--- src/rtl/run_ctrl.sv ---
// Run/step/halt controller sitting on top of a four-phase instruction sequencer.
// Sequences start/stop strobes, tracks halt cause and counts retired instructions.
module run_ctrl (
  input  logic        CLK,
  input  logic        RSTN,
  input  logic        run_req,
  input  logic        step_req,
  input  logic        halt_req,
  input  logic        bp_en,
  input  logic [15:0] bp_addr,
  input  logic        cnt_clr,
  input  logic [15:0] pc,
  input  logic [3:0]  ph,
  output logic        start,
  output logic        stop,
  output logic        busy,
  output logic [1:0]  cause,
  output logic [15:0] instret
);

  typedef enum logic [1:0] {S_IDLE, S_RUN, S_STEP, S_HALTING} state_t;

  state_t      r_state;
  logic        r_start;
  logic        r_pend;
  logic        r_bp;
  logic [1:0]  r_cause;
  logic [15:0] r_instret;

  logic w_ph0, w_ph3, w_idle_ph, w_bp_hit, w_stop;

  assign w_ph0     = (ph == 4'b0001);
  assign w_ph3     = (ph == 4'b1000);
  assign w_idle_ph = (ph == 4'b0000);
  assign w_bp_hit  = w_ph0 && bp_en && (pc == bp_addr);
  // Flags are registered, so a halt_req seen during PH3 only matters at the next PH3.
  assign w_stop    = w_ph3 && (((r_state == S_RUN) && (r_pend || r_bp)) ||
                               (r_state == S_STEP));

  always_ff @(posedge CLK or negedge RSTN) begin
    if (!RSTN) begin
      r_state <= S_IDLE;
      r_start <= 1'b0;
      r_pend  <= 1'b0;
      r_bp    <= 1'b0;
      r_cause <= 2'b00;
    end else begin
      r_start <= 1'b0;
      case (r_state)
        S_IDLE: begin
          if (run_req || step_req) begin
            r_state <= run_req ? S_RUN : S_STEP;
            r_start <= 1'b1;
            r_cause <= 2'b00;
            r_pend  <= 1'b0;
            r_bp    <= 1'b0;
          end
        end
        S_RUN, S_STEP: begin
          if (halt_req) r_pend <= 1'b1;
          if ((r_state == S_RUN) && w_bp_hit) r_bp <= 1'b1;
          if (w_stop) begin
            r_state <= S_HALTING;
            if (r_state == S_STEP) r_cause <= 2'b11;
            else if (r_bp)         r_cause <= 2'b10;
            else                   r_cause <= 2'b01;
          end
        end
        S_HALTING: begin
          if (w_idle_ph) r_state <= S_IDLE;
        end
        default: r_state <= S_IDLE;
      endcase
    end
  end

  always_ff @(posedge CLK or negedge RSTN) begin
    if (!RSTN)        r_instret <= 16'h0000;
    else if (cnt_clr) r_instret <= 16'h0000;
    else if (w_ph3)   r_instret <= r_instret + 16'h0001;
  end

  assign start   = r_start;
  assign stop    = w_stop;
  assign busy    = (r_state != S_IDLE);
  assign cause   = r_cause;
  assign instret = r_instret;

endmodule

--- config.mk ---
export PLATFORM = ihp-sg13g2
export DESIGN_NAME = run_ctrl
export DESIGN_NICKNAME = d
export VERILOG_FILES = /design/src/rtl/run_ctrl.sv
export SDC_FILE = /design/constraint.sdc
export NUM_CORES = 1
export LEC_CHECK = 0
export BUFFER_PORTS_ARGS = -buffer_cell sg13g2_buf_2
export CAP_MARGIN = 20
export CORE_ASPECT_RATIO = 1.2
export CORE_MARGIN = 20
export CORE_UTILIZATION = 46
export CTS_BUF_LIST = sg13g2_buf_8
export DETAILED_ROUTE_END_ITERATION = 7
export HOLD_SLACK_MARGIN = 0.1
export PLACE_DENSITY_LB_ADDON = 0.05
export SETUP_SLACK_MARGIN = 0.5
export SYNTH_ARGS = -nofsm -noshare
export SYNTH_HDL_FRONTEND = slang
export SYNTH_SLANG_ARGS = --single-unit
--- constraint.sdc ---
create_clock -name CLK -period 0.95 [get_ports CLK]
set_input_delay 0 -clock CLK [delete_from_list [all_inputs] [get_ports CLK]]
set_output_delay 0 -clock CLK [all_outputs]
set_load 0.05 [all_outputs]
==> metrics, run 1 <==
status=finished, violations left; failing checks=negative setup slack; port bufs=63; Mean Syn Cell Area=between 15 and 20 sq um; Critical Path Start Type=flop; FF-to-FF path depth=5; pin slew with the least headroom to its limit=0.257 ns; fraction of layout cells with a size suffix above 1=between 40% and 50%; post-route ant nets=0; grt total ovfl=0; Final #Nets=approximately 300; Layout Area Growth over Synthesis=70.9%; Achievable Freq=942 MHz; Crit. End Element=flop; post-synth net total=196; global-route wire length before repair=10.4 mm; DRT Pass-1 Iters=4; Synth cell types=30; Final Non-Filler Cells=around 260; DRT iter0 DRCs=96; Yosys top cell by area=dfrbpq_1; Routability Congestion=approximately 0.6; Setup TNS=-0.852 ns; Clock Path Buffers=2; max-fanout violation count=0; Detailed Route WL=7.31 mm; clock transition at the registers of the reported paths=0.03 ns; dominant synthesized flop cell=dfrbpq_1; die area=~0.013 sq mm; Leak=between 100 and 150 nW; Initial Util=~50%; Slew Viols, Final=0; post-synthesis sequential area ratio=between 40% and 50%; Max Fanout on Critical Path=4; initial antenna violation count=0; chip height=between 100 and 150 um; CTS tree=built; fin crit period=~1.1 ns; Root Buffer Master=buf_8; power per cell area=720 mW/mm^2; Inst Count DP=239; commonest non-fill, non-tap cell in the layout=buf_2; detailed-route DRC error count=0; RSZ-0062 raised after global routing=true; vias in the first global route=about 1.5k; setup violators final=11; clock sink count=23; Register Area=between 0.001 and 0.0015 sq mm; Final HPWL DP=approximately 5 mm; Final Worst Setup Slack=-0.111 ns; Final Hold Vio Count=0; largest net degree at the start of global routing=9; Row Count=20; CP arrival=1.09 ns; Tapcells=0; most frequent cells in the layout=46 x buf_2, 29 x buf_8, 26 x buf_1; Worst Hold Class=in -> reg; drt wl/cell=about 28 um; Final Cycle Share=112%; Layout Skew=0.00242 ns; number of CTS-inserted buffers=5; I/O pins=64; Synth area leaders=dfrbpq_1 45%, xor2_1 6.3%, o21ai_1 5.4%; Synth top area share=roughly 45%; max-cap violations=0; Synth Warn #=1; filler cell count in the final layout=166; via/cell ratio=about 5.9; area occupied by multi-input gates=0.00139 sq mm; Rel. slew slack=89.8%; Mapped Area=~0.0025 sq mm; Worst-Skew Late Latency=~0.14 ns; H-tree levels=2; Syn Inst Count=approximately 150; core area=0.00508 sq mm; Peak VDD IR=~10 mV; width of the die=~110 um; #FFs+latches synth=23; WP data required=0.97 ns; WS Path Type=reg -> reg; Ant. Diodes=0; DR vias=around 1.6k; hold depth=3; GRT Util Overall=roughly 7.4%
==> worst max-delay path, stage by stage, from the launching register on <==
cell	delay (ns)
dfrbpq_2	0.21
buf_8	0.09
nand4_1	0.17
buf_4	0.14
nor4_2	0.15
mux2_1	0.19
==> stage by stage <==
| stage | power (mW) | cell area, sq um | hold slack, ns | worst slack (ns) | utilization (%) |
|---|---|---|---|---|---|
| 6_report | 3.11 | 4320 | 0.0333 | -0.111 | 85.1 |
| 5_1_grt | 3.20 | 4320 | 0.0402 | -0.158 | 85.1 |
| 4_1_cts | 3.03 | 4240 | 0.0225 | -0.0539 | 83.5 |
| 3_5_place_dp | 2.13 | 3350 | 0.173 | -0.0741 | 66.0 |
| 3_3_place_gp | 2.11 | 3350 | 0.171 | -0.0513 | 66.0 |
| 2_1_floorplan | 1.92 | 2600 | 0.0970 | -0.126 | - |
==> synth_stat cells (all sizes together), types with 2 or more instances <==
| cell | instances |
|---|---|
| a21oi | 9 |
| and2 | 2 |
| and4 | 2 |
| buf | 4 |
| dfrbpq | 23 |
| inv | 7 |
| mux2 | 7 |
| nand2 | 5 |
| nand2b | 4 |
| nand3 | 3 |
| nand4 | 7 |
| nor2 | 16 |
| nor2b | 6 |
| nor3 | 5 |
| nor4 | 5 |
| o21ai | 15 |
| or2 | 4 |
| or3 | 5 |
| xnor2 | 9 |
| xor2 | 11 |
==> sequential cells by signal (all words and copies together) (netlist names) <==
| register | count |
|---|---|
| r_bp | 1 |
| r_pend | 1 |
| cause | 2 |
| r_state | 2 |
| instret | 16 |
| start | 1 |
==> timing repair <==
| action | CTS | global route |
|---|---|---|
| endpoints found under the hold margin | 7 | 4 |
| resized for setup | 79 | 7 |
| setup endpoints to repair | 44 | 41 |
| pin swaps | 14 | 9 |
| cloned | 0 | 0 |
| setup buffers | 12 | 6 |
==> cells by family (layout without fill, tap and decap cells) <==
| group | after synthesis | in the layout | synth area share (%) |
|---|---|---|---|
| XOR/XNOR | 20 | 20 | 11.5 |
| multiplexers | 7 | 7 | 5.02 |
| flip-flops | 23 | 23 | 44.5 |
| AND/OR/NAND/NOR | 66 | 66 | 25.8 |
| buffers and inverters | 11 | 122 | 3.59 |
| AO/OA/AOI/OAI | 26 | 26 | 9.54 |
==> final cells by class <==
class                      count  area share (%)
sequential                    23            26.9
multi-input combinational    119            32.1
inverter                       7            1.18
clock inverter                 2           0.252
clock buffer                   5            2.73
timing repair buffer         108            36.9
==> metal layers <==
layer   vias to the layer above  wire [um]  GRT usage (%)
Metal5                        -          1              0
Metal4                        2        301              0
Metal1                      778          -              -
Metal3                       63       2790           10.3
Metal2                      724       4210           20.6
==> final timing paths <==
check	slack (ns)	end	start
worst max-delay path	-0.11	instret[12]$_DFFE_PN0P_	instret[8]$_DFFE_PN0P_
worst min-delay path	0.03	r_pend$_DFFE_PN0P_	halt_req
worst max register to register	-0.11	instret[12]$_DFFE_PN0P_	instret[8]$_DFFE_PN0P_
worst min register to register	0.32	r_pend$_DFFE_PN0P_	r_pend$_DFFE_PN0P_
max in group asynchronous	0.55	instret[8]$_DFFE_PN0P_	RSTN
min in group asynchronous	0.08	instret[15]$_DFFE_PN0P_	RSTN
==> power breakdown <==
part	switching [mW]	total (mW)	internal (mW)
Sequential	0.0623	1.53	1.47
Combinational	0.441	0.926	0.484
Clock	0.256	0.651	0.395
Total	0.760	3.11	2.35
No activity file was read; power rests on OpenSTA's default activity.
==> inputs of run 2 (changes only) <==
CORE_UTILIZATION = 45   (was 46)
CTS_BUF_LIST = sg13g2_buf_16   (was sg13g2_buf_8)
==> metrics, run 2 (same netlist as run 1, synthesis figures left out) <==
Slew Viols, Final=0 (unchanged); Metal4 WL=136 um (was 301 um); Final Hold Vio Count=0 (unchanged); Worst Hold Margin=0.0213 ns (was 0.0333 ns); detailed-route DRC error count=0 (unchanged); Metal3 wire length=2.38 mm (was 2.79 mm); Detailed Route WL=6.23 mm (was 7.31 mm); Final Cell Area=0.00425 sq mm (was 0.00432 sq mm); CTS tree=built (unchanged); Worst-Skew Late Latency=0.13 ns (was 0.14 ns); number of flip-flops in the largest register=16 (unchanged); DRT Pass-1 Iters=4 (unchanged); DRT iter0 DRCs=81 (was 96); Final #Nets=306 (was 307); failing checks=negative setup slack (unchanged); Critical Path Start Type=flop (unchanged); most frequent cells in the layout=49 x buf_2, 27 x buf_8, 25 x buf_1 (was 46 x buf_2, 29 x buf_8, 26 x buf_1); WS Path Type=reg -> reg (unchanged); clock sink count=23 (unchanged); Leak=122 nW (was 103 nW); core area=0.00541 sq mm (was 0.00508 sq mm); H-tree levels=2 (unchanged); via/cell ratio=5.37 (was 5.94); top sig layer=Metal4 (was Metal5); CP arrival=1.06 ns (was 1.09 ns); Max Fanout on Critical Path=6 (was 4); CP peak stage delay=0.19 ns (was 0.21 ns); Ant. Diodes=0 (unchanged); setup violators final=11 (unchanged); r2r startpoint=instret[3]$_DFFE_PN0P_ (was instret[8]$_DFFE_PN0P_); Row Count=21 (was 20); fin crit period=1.05 ns (was 1.06 ns); WP data required=0.96 ns (was 0.97 ns); Final Cycle Share=110% (was 112%); Root Buffer Master=buf_16 (was buf_8); Inst Count DP=239 (unchanged); status=finished, violations left (unchanged); max-cap violations=0 (unchanged); number of CTS-inserted buffers=5 (unchanged); power per cell area=801 mW/mm^2 (was 720 mW/mm^2); GRT Util Overall=6.79% (was 7.43%); post-route ant nets=0 (unchanged); chip height=122 um (was 121 um); Final HPWL DP=4.81 mm (was 4.94 mm); Layout Area Growth over Synthesis=68.1% (was 70.9%); clock transition at the registers of the reported paths=0.02 ns (was 0.03 ns); fraction of layout cells with a size suffix above 1=48.1% (was 48.5%); placed cell area=0.00333 sq mm (was 0.00335 sq mm); port bufs=63 (unchanged); Critical path origin=instret[3]$_DFFE_PN0P_ (was instret[8]$_DFFE_PN0P_); Metal2 Wirelength=3.71 mm (was 4.21 mm); Worst Hold Class=in -> reg (unchanged); largest net degree at the start of global routing=9 (unchanged); Layout Skew=0.00143 ns (was 0.00242 ns); die area=0.0132 sq mm (was 0.0131 sq mm); Final Worst Setup Slack=-0.0978 ns (was -0.111 ns); Peak VDD IR=16.8 mV (was 9.97 mV); Routability Congestion=0.595 (was 0.598); DR vias=1418 (was 1567); Achievable Freq=954 MHz (was 942 MHz); drt wl/cell=23.6 um (was 27.7 um); I/O pins=64 (unchanged); vias in the first global route=1523 (was 1517); Final Non-Filler Cells=264 (unchanged); pin slew with the least headroom to its limit=0.227 ns (was 0.257 ns); min-delay src=cnt_clr (was halt_req); worst slack, placed=-0.117 ns (was -0.0741 ns); max-fanout violation count=0 (unchanged); global-route wire length before repair=9.82 mm (was 10.4 mm); Initial Util=46.7% (was 49.8%); crit-path cells=and4_1, nand4_1, buf_4, nor4_2, mux2_1 (was buf_8, nand4_1, buf_4, nor4_2, mux2_1); CP max stage cell=mux2_1 (was dfrbpq_2); initial antenna violation count=0 (unchanged); Clock Path Buffers=2 (unchanged); Tapcells=0 (unchanged); Rel. slew slack=90.9% (was 89.8%); Crit. End Element=flop (unchanged); RSZ-0062 raised after global routing=true (unchanged); grt total ovfl=0 (unchanged); width of the die=108 um (about the same); commonest non-fill, non-tap cell in the layout=buf_2 (unchanged)
==> run 2: final timing paths <==
check / slack, ns / depth (start not counted) / end
setup / recovery: -0.1 / 5 / instret[12]$_DFFE_PN0P_
setup reg to reg: -0.1 / 5 / instret[12]$_DFFE_PN0P_
min in group asynchronous: 0.10 / 1 / cause[0]$_DFFE_PN0P_
max in group asynchronous: 0.56 / 2 / instret[2]$_DFFE_PN0P_
hold / removal: 0.02 / 2 / instret[13]$_DFFE_PN0P_
hold reg to reg: 0.31 / 2 / r_pend$_DFFE_PN0P_
==> run 2: layer usage <==
layer   global-route usage [%]  vias to the layer above
Metal1                       -                      776
Metal2                    19.5                      614
Metal3                    9.40                       28
Metal4                       0                        0
Metal5                       0                        -
==> run 2: layout make-up <==
type | instances | area (sq um)
fill | 210 | 1160
sequential | 23 | 1160
clock buffer | 5 | 227
inverter | 7 | 50.8
clock inverter | 3 | 16.3
timing repair buffer | 107 | 1410
multi-input combinational | 119 | 1380
==> run 2: per-stage QoR <==
step | power (mW) | TNS [ns] | util, %
floorplan | 1.92 | -1.21 | -
global placement | 2.11 | -0.248 | 61.6
detailed placement | 2.13 | -0.584 | 61.6
CTS | 3.41 | -0.568 | 76.1
global route | 3.53 | -1.56 | 78.6
finish | 3.41 | -0.574 | 78.6
==> run 2: critical path, delay by kind of cell (launching register included) <==
kind	cells	cell delay, ns
and+or+nand+nor	3	0.42
muxes	1	0.19
DFF	1	0.18
buffers and inverters	1	0.14
==> run 2: timing repair <==
action                                 CTS  global route
endpoints found under the hold margin    6             2
gates resized for setup                 68            14
pin swaps                               17             6
setup buffers                           13             4
setup endpoints to repair               44            42
==> run 2: report_power, final <==
group / internal (mW) / switching, mW / total, mW
combinational: 0.421 / 0.384 / 0.805
clock: 0.775 / 0.281 / 1.06
sequential: 1.48 / 0.0692 / 1.54
total: 2.67 / 0.734 / 3.41
==> inputs of run 3 (changes only) <==
CORE_MARGIN = default   (was 20)
GPL_TIMING_DRIVEN = 0   (was default)
SKIP_LAST_GASP = 1   (was default)
==> metrics, run 3 (same netlist as run 1, synthesis figures left out) <==
vias in the first global route=1402 (was 1523); worst slack, placed=-0.236 ns (was -0.117 ns); clock transition at the registers of the reported paths=0.02 ns (about the same); Detailed Route WL=6.29 mm (was 6.23 mm); via/cell ratio=5.51 (was 5.37); Final Cycle Share=116% (was 110%); I/O pins=64 (unchanged); Critical path origin=instret[0]$_DFFE_PN0P_ (was instret[3]$_DFFE_PN0P_); drt wl/cell=24.1 um (was 23.6 um); detailed-route DRC error count=0 (unchanged); CP max stage cell=dfrbpq_2 (was mux2_1); DR vias=1439 (was 1418); DRT Pass-1 Iters=4 (unchanged); Final Worst Setup Slack=-0.153 ns (was -0.0978 ns); CP peak stage delay=0.19 ns (about the same); Crit. End Element=flop (unchanged); Metal3 wire length=2.40 mm (was 2.38 mm); Layout Skew=0.00133 ns (was 0.00143 ns); status=finished, violations left (unchanged); Peak VDD IR=10.8 mV (was 16.8 mV); Worst-Skew Late Latency=0.13 ns (about the same); CP arrival=1.12 ns (was 1.06 ns); Metal4 Use GR=0.200% (was 0%); total power=3.48 mW (was 3.41 mW); chip height=117 um (was 122 um); Final HPWL DP=4.44 mm (was 4.81 mm); Tapcells=0 (unchanged); core area=0.00541 sq mm (unchanged); max-cap violations=0 (unchanged); setup violators final=13 (was 11); most used routing layer=Metal2 (unchanged); Final Hold Vio Count=0 (unchanged); clock sink count=23 (unchanged); Setup TNS=-1.48 ns (was -0.574 ns); R2R Setup Slk=-0.15 ns (was -0.1 ns); port bufs=63 (unchanged); number of CTS-inserted buffers=5 (unchanged); Slew Viols, Final=0 (unchanged); commonest non-fill, non-tap cell in the layout=buf_2 (unchanged); Initial Util=46.7% (unchanged); WP data required=0.97 ns (was 0.96 ns); Root Buffer Master=buf_16 (unchanged); RSZ-0062 raised after global routing=true (unchanged); max-fanout violation count=0 (unchanged); Rel. slew slack=85.9% (was 90.9%); Achievable Freq=906 MHz (was 954 MHz); number of flip-flops in the largest register=16 (unchanged); post-route ant nets=0 (unchanged); Metal2 Wirelength=3.70 mm (was 3.71 mm); Final #Nets=303 (was 306); crit-path cells=and4_1, nand4_1, buf_4, buf_8, nor4_2, mux2_1 (was and4_1, nand4_1, buf_4, nor4_2, mux2_1); CTS tree=built (unchanged); WS Path Type=reg -> reg (unchanged); Worst Hold Margin=0.0308 ns (was 0.0213 ns); largest net degree at the start of global routing=9 (unchanged); fin crit period=1.10 ns (was 1.05 ns); global-route wire length before repair=9.16 mm (was 9.82 mm); Critical Path Start Type=flop (unchanged); DRT iter0 DRCs=63 (was 81); r2r startpoint=instret[0]$_DFFE_PN0P_ (was instret[3]$_DFFE_PN0P_); Row Count=21 (unchanged); power per cell area=833 mW/mm^2 (was 801 mW/mm^2); fraction of layout cells with a size suffix above 1=49.4% (was 48.1%); Inst Count DP=224 (was 239); die area=0.0121 sq mm (was 0.0132 sq mm); width of the die=103 um (was 108 um); Layout Area Growth over Synthesis=65.2% (was 68.1%); Final Non-Filler Cells=261 (was 264); Metal2 usage=18.8% (was 19.5%); most frequent cells in the layout=52 x buf_2, 26 x buf_8, 21 x buf_1 (was 49 x buf_2, 27 x buf_8, 25 x buf_1); Clock Path Buffers=2 (unchanged); failing checks=negative setup slack (unchanged); H-tree levels=2 (unchanged); Ant. Diodes=0 (unchanged); pin slew with the least headroom to its limit=0.354 ns (was 0.227 ns); Worst Hold Class=in -> reg (unchanged); initial antenna violation count=0 (unchanged); Routability Congestion=0.560 (was 0.595); grt total ovfl=0 (unchanged); min-delay src=halt_req (was cnt_clr); GR Util Metal3=9.59% (was 9.40%); Metal4 WL=191 um (was 136 um); Leak=125 nW (was 122 nW); Max Fanout on Critical Path=6 (unchanged); GRT Util Overall=6.84% (was 6.79%)
==> run 3: cell count changes in the layout (fill, tap and decap cells not counted), sizes merged <==
cell  previous run  this run
buf            112       109
==> run 3: routing by layer <==
layer / share of wire (%) / up-vias
Metal4: 3.0 / 0
Metal5: 0 / -
Metal2: 59 / 636
Metal3: 38 / 37
Metal1: - / 766
==> run 3: area by class of cell <==
| type | instances | area [sq um] |
|---|---|---|
| clock buffer | 5 | 227 |
| inverter | 7 | 43.5 |
| buffer | 4 | 52.6 |
| fill | 212 | 1230 |
| timing repair buffer | 100 | 1290 |
| sequential | 23 | 1160 |
| multi-input combinational | 119 | 1390 |
| clock inverter | 3 | 16.3 |
==> run 3: what timing repair did <==
action | in CTS | in global routing
setup buffers | 15 | 14
gates cloned | 0 | 0
endpoints found under the hold margin | 3 | 1
gates resized for setup | 59 | 21
setup endpoints to repair | 59 | 50
pin swaps | 15 | 8
==> run 3: report_power, final <==
group	internal [mW]	switching [mW]
combinational	0.460	0.405
clock	0.775	0.296
sequential	1.48	0.0701
total	2.71	0.770
==> run 3: path summary, 6_finish.rpt <==
kind,endpoint,depth (start not counted)
max in group asynchronous,cause[0]$_DFFE_PN0P_,3
min in group asynchronous,instret[12]$_DFFE_PN0P_,2
worst min register to register,r_pend$_DFFE_PN0P_,2
worst max-delay path,instret[12]$_DFFE_PN0P_,6
worst min-delay path,r_pend$_DFFE_PN0P_,3
worst max register to register,instret[12]$_DFFE_PN0P_,6
==> run 3: critical path: cells and delay by family (launching register included) <==
kind                   cells  cell delay (ns)
buffers and inverters      2             0.20
flip-flops                 1             0.19
multiplexers               1             0.19
AND/OR/NAND/NOR            3             0.41
==> run 3: metrics by stage <==
step / area (sq um) / util [%]
after floorplan: 2600 / -
after global placement: 3170 / 58.7
after detailed placement: 3230 / 59.7
after CTS: 3950 / 72.9
after global routing: 4180 / 77.2
final: 4180 / 77.2
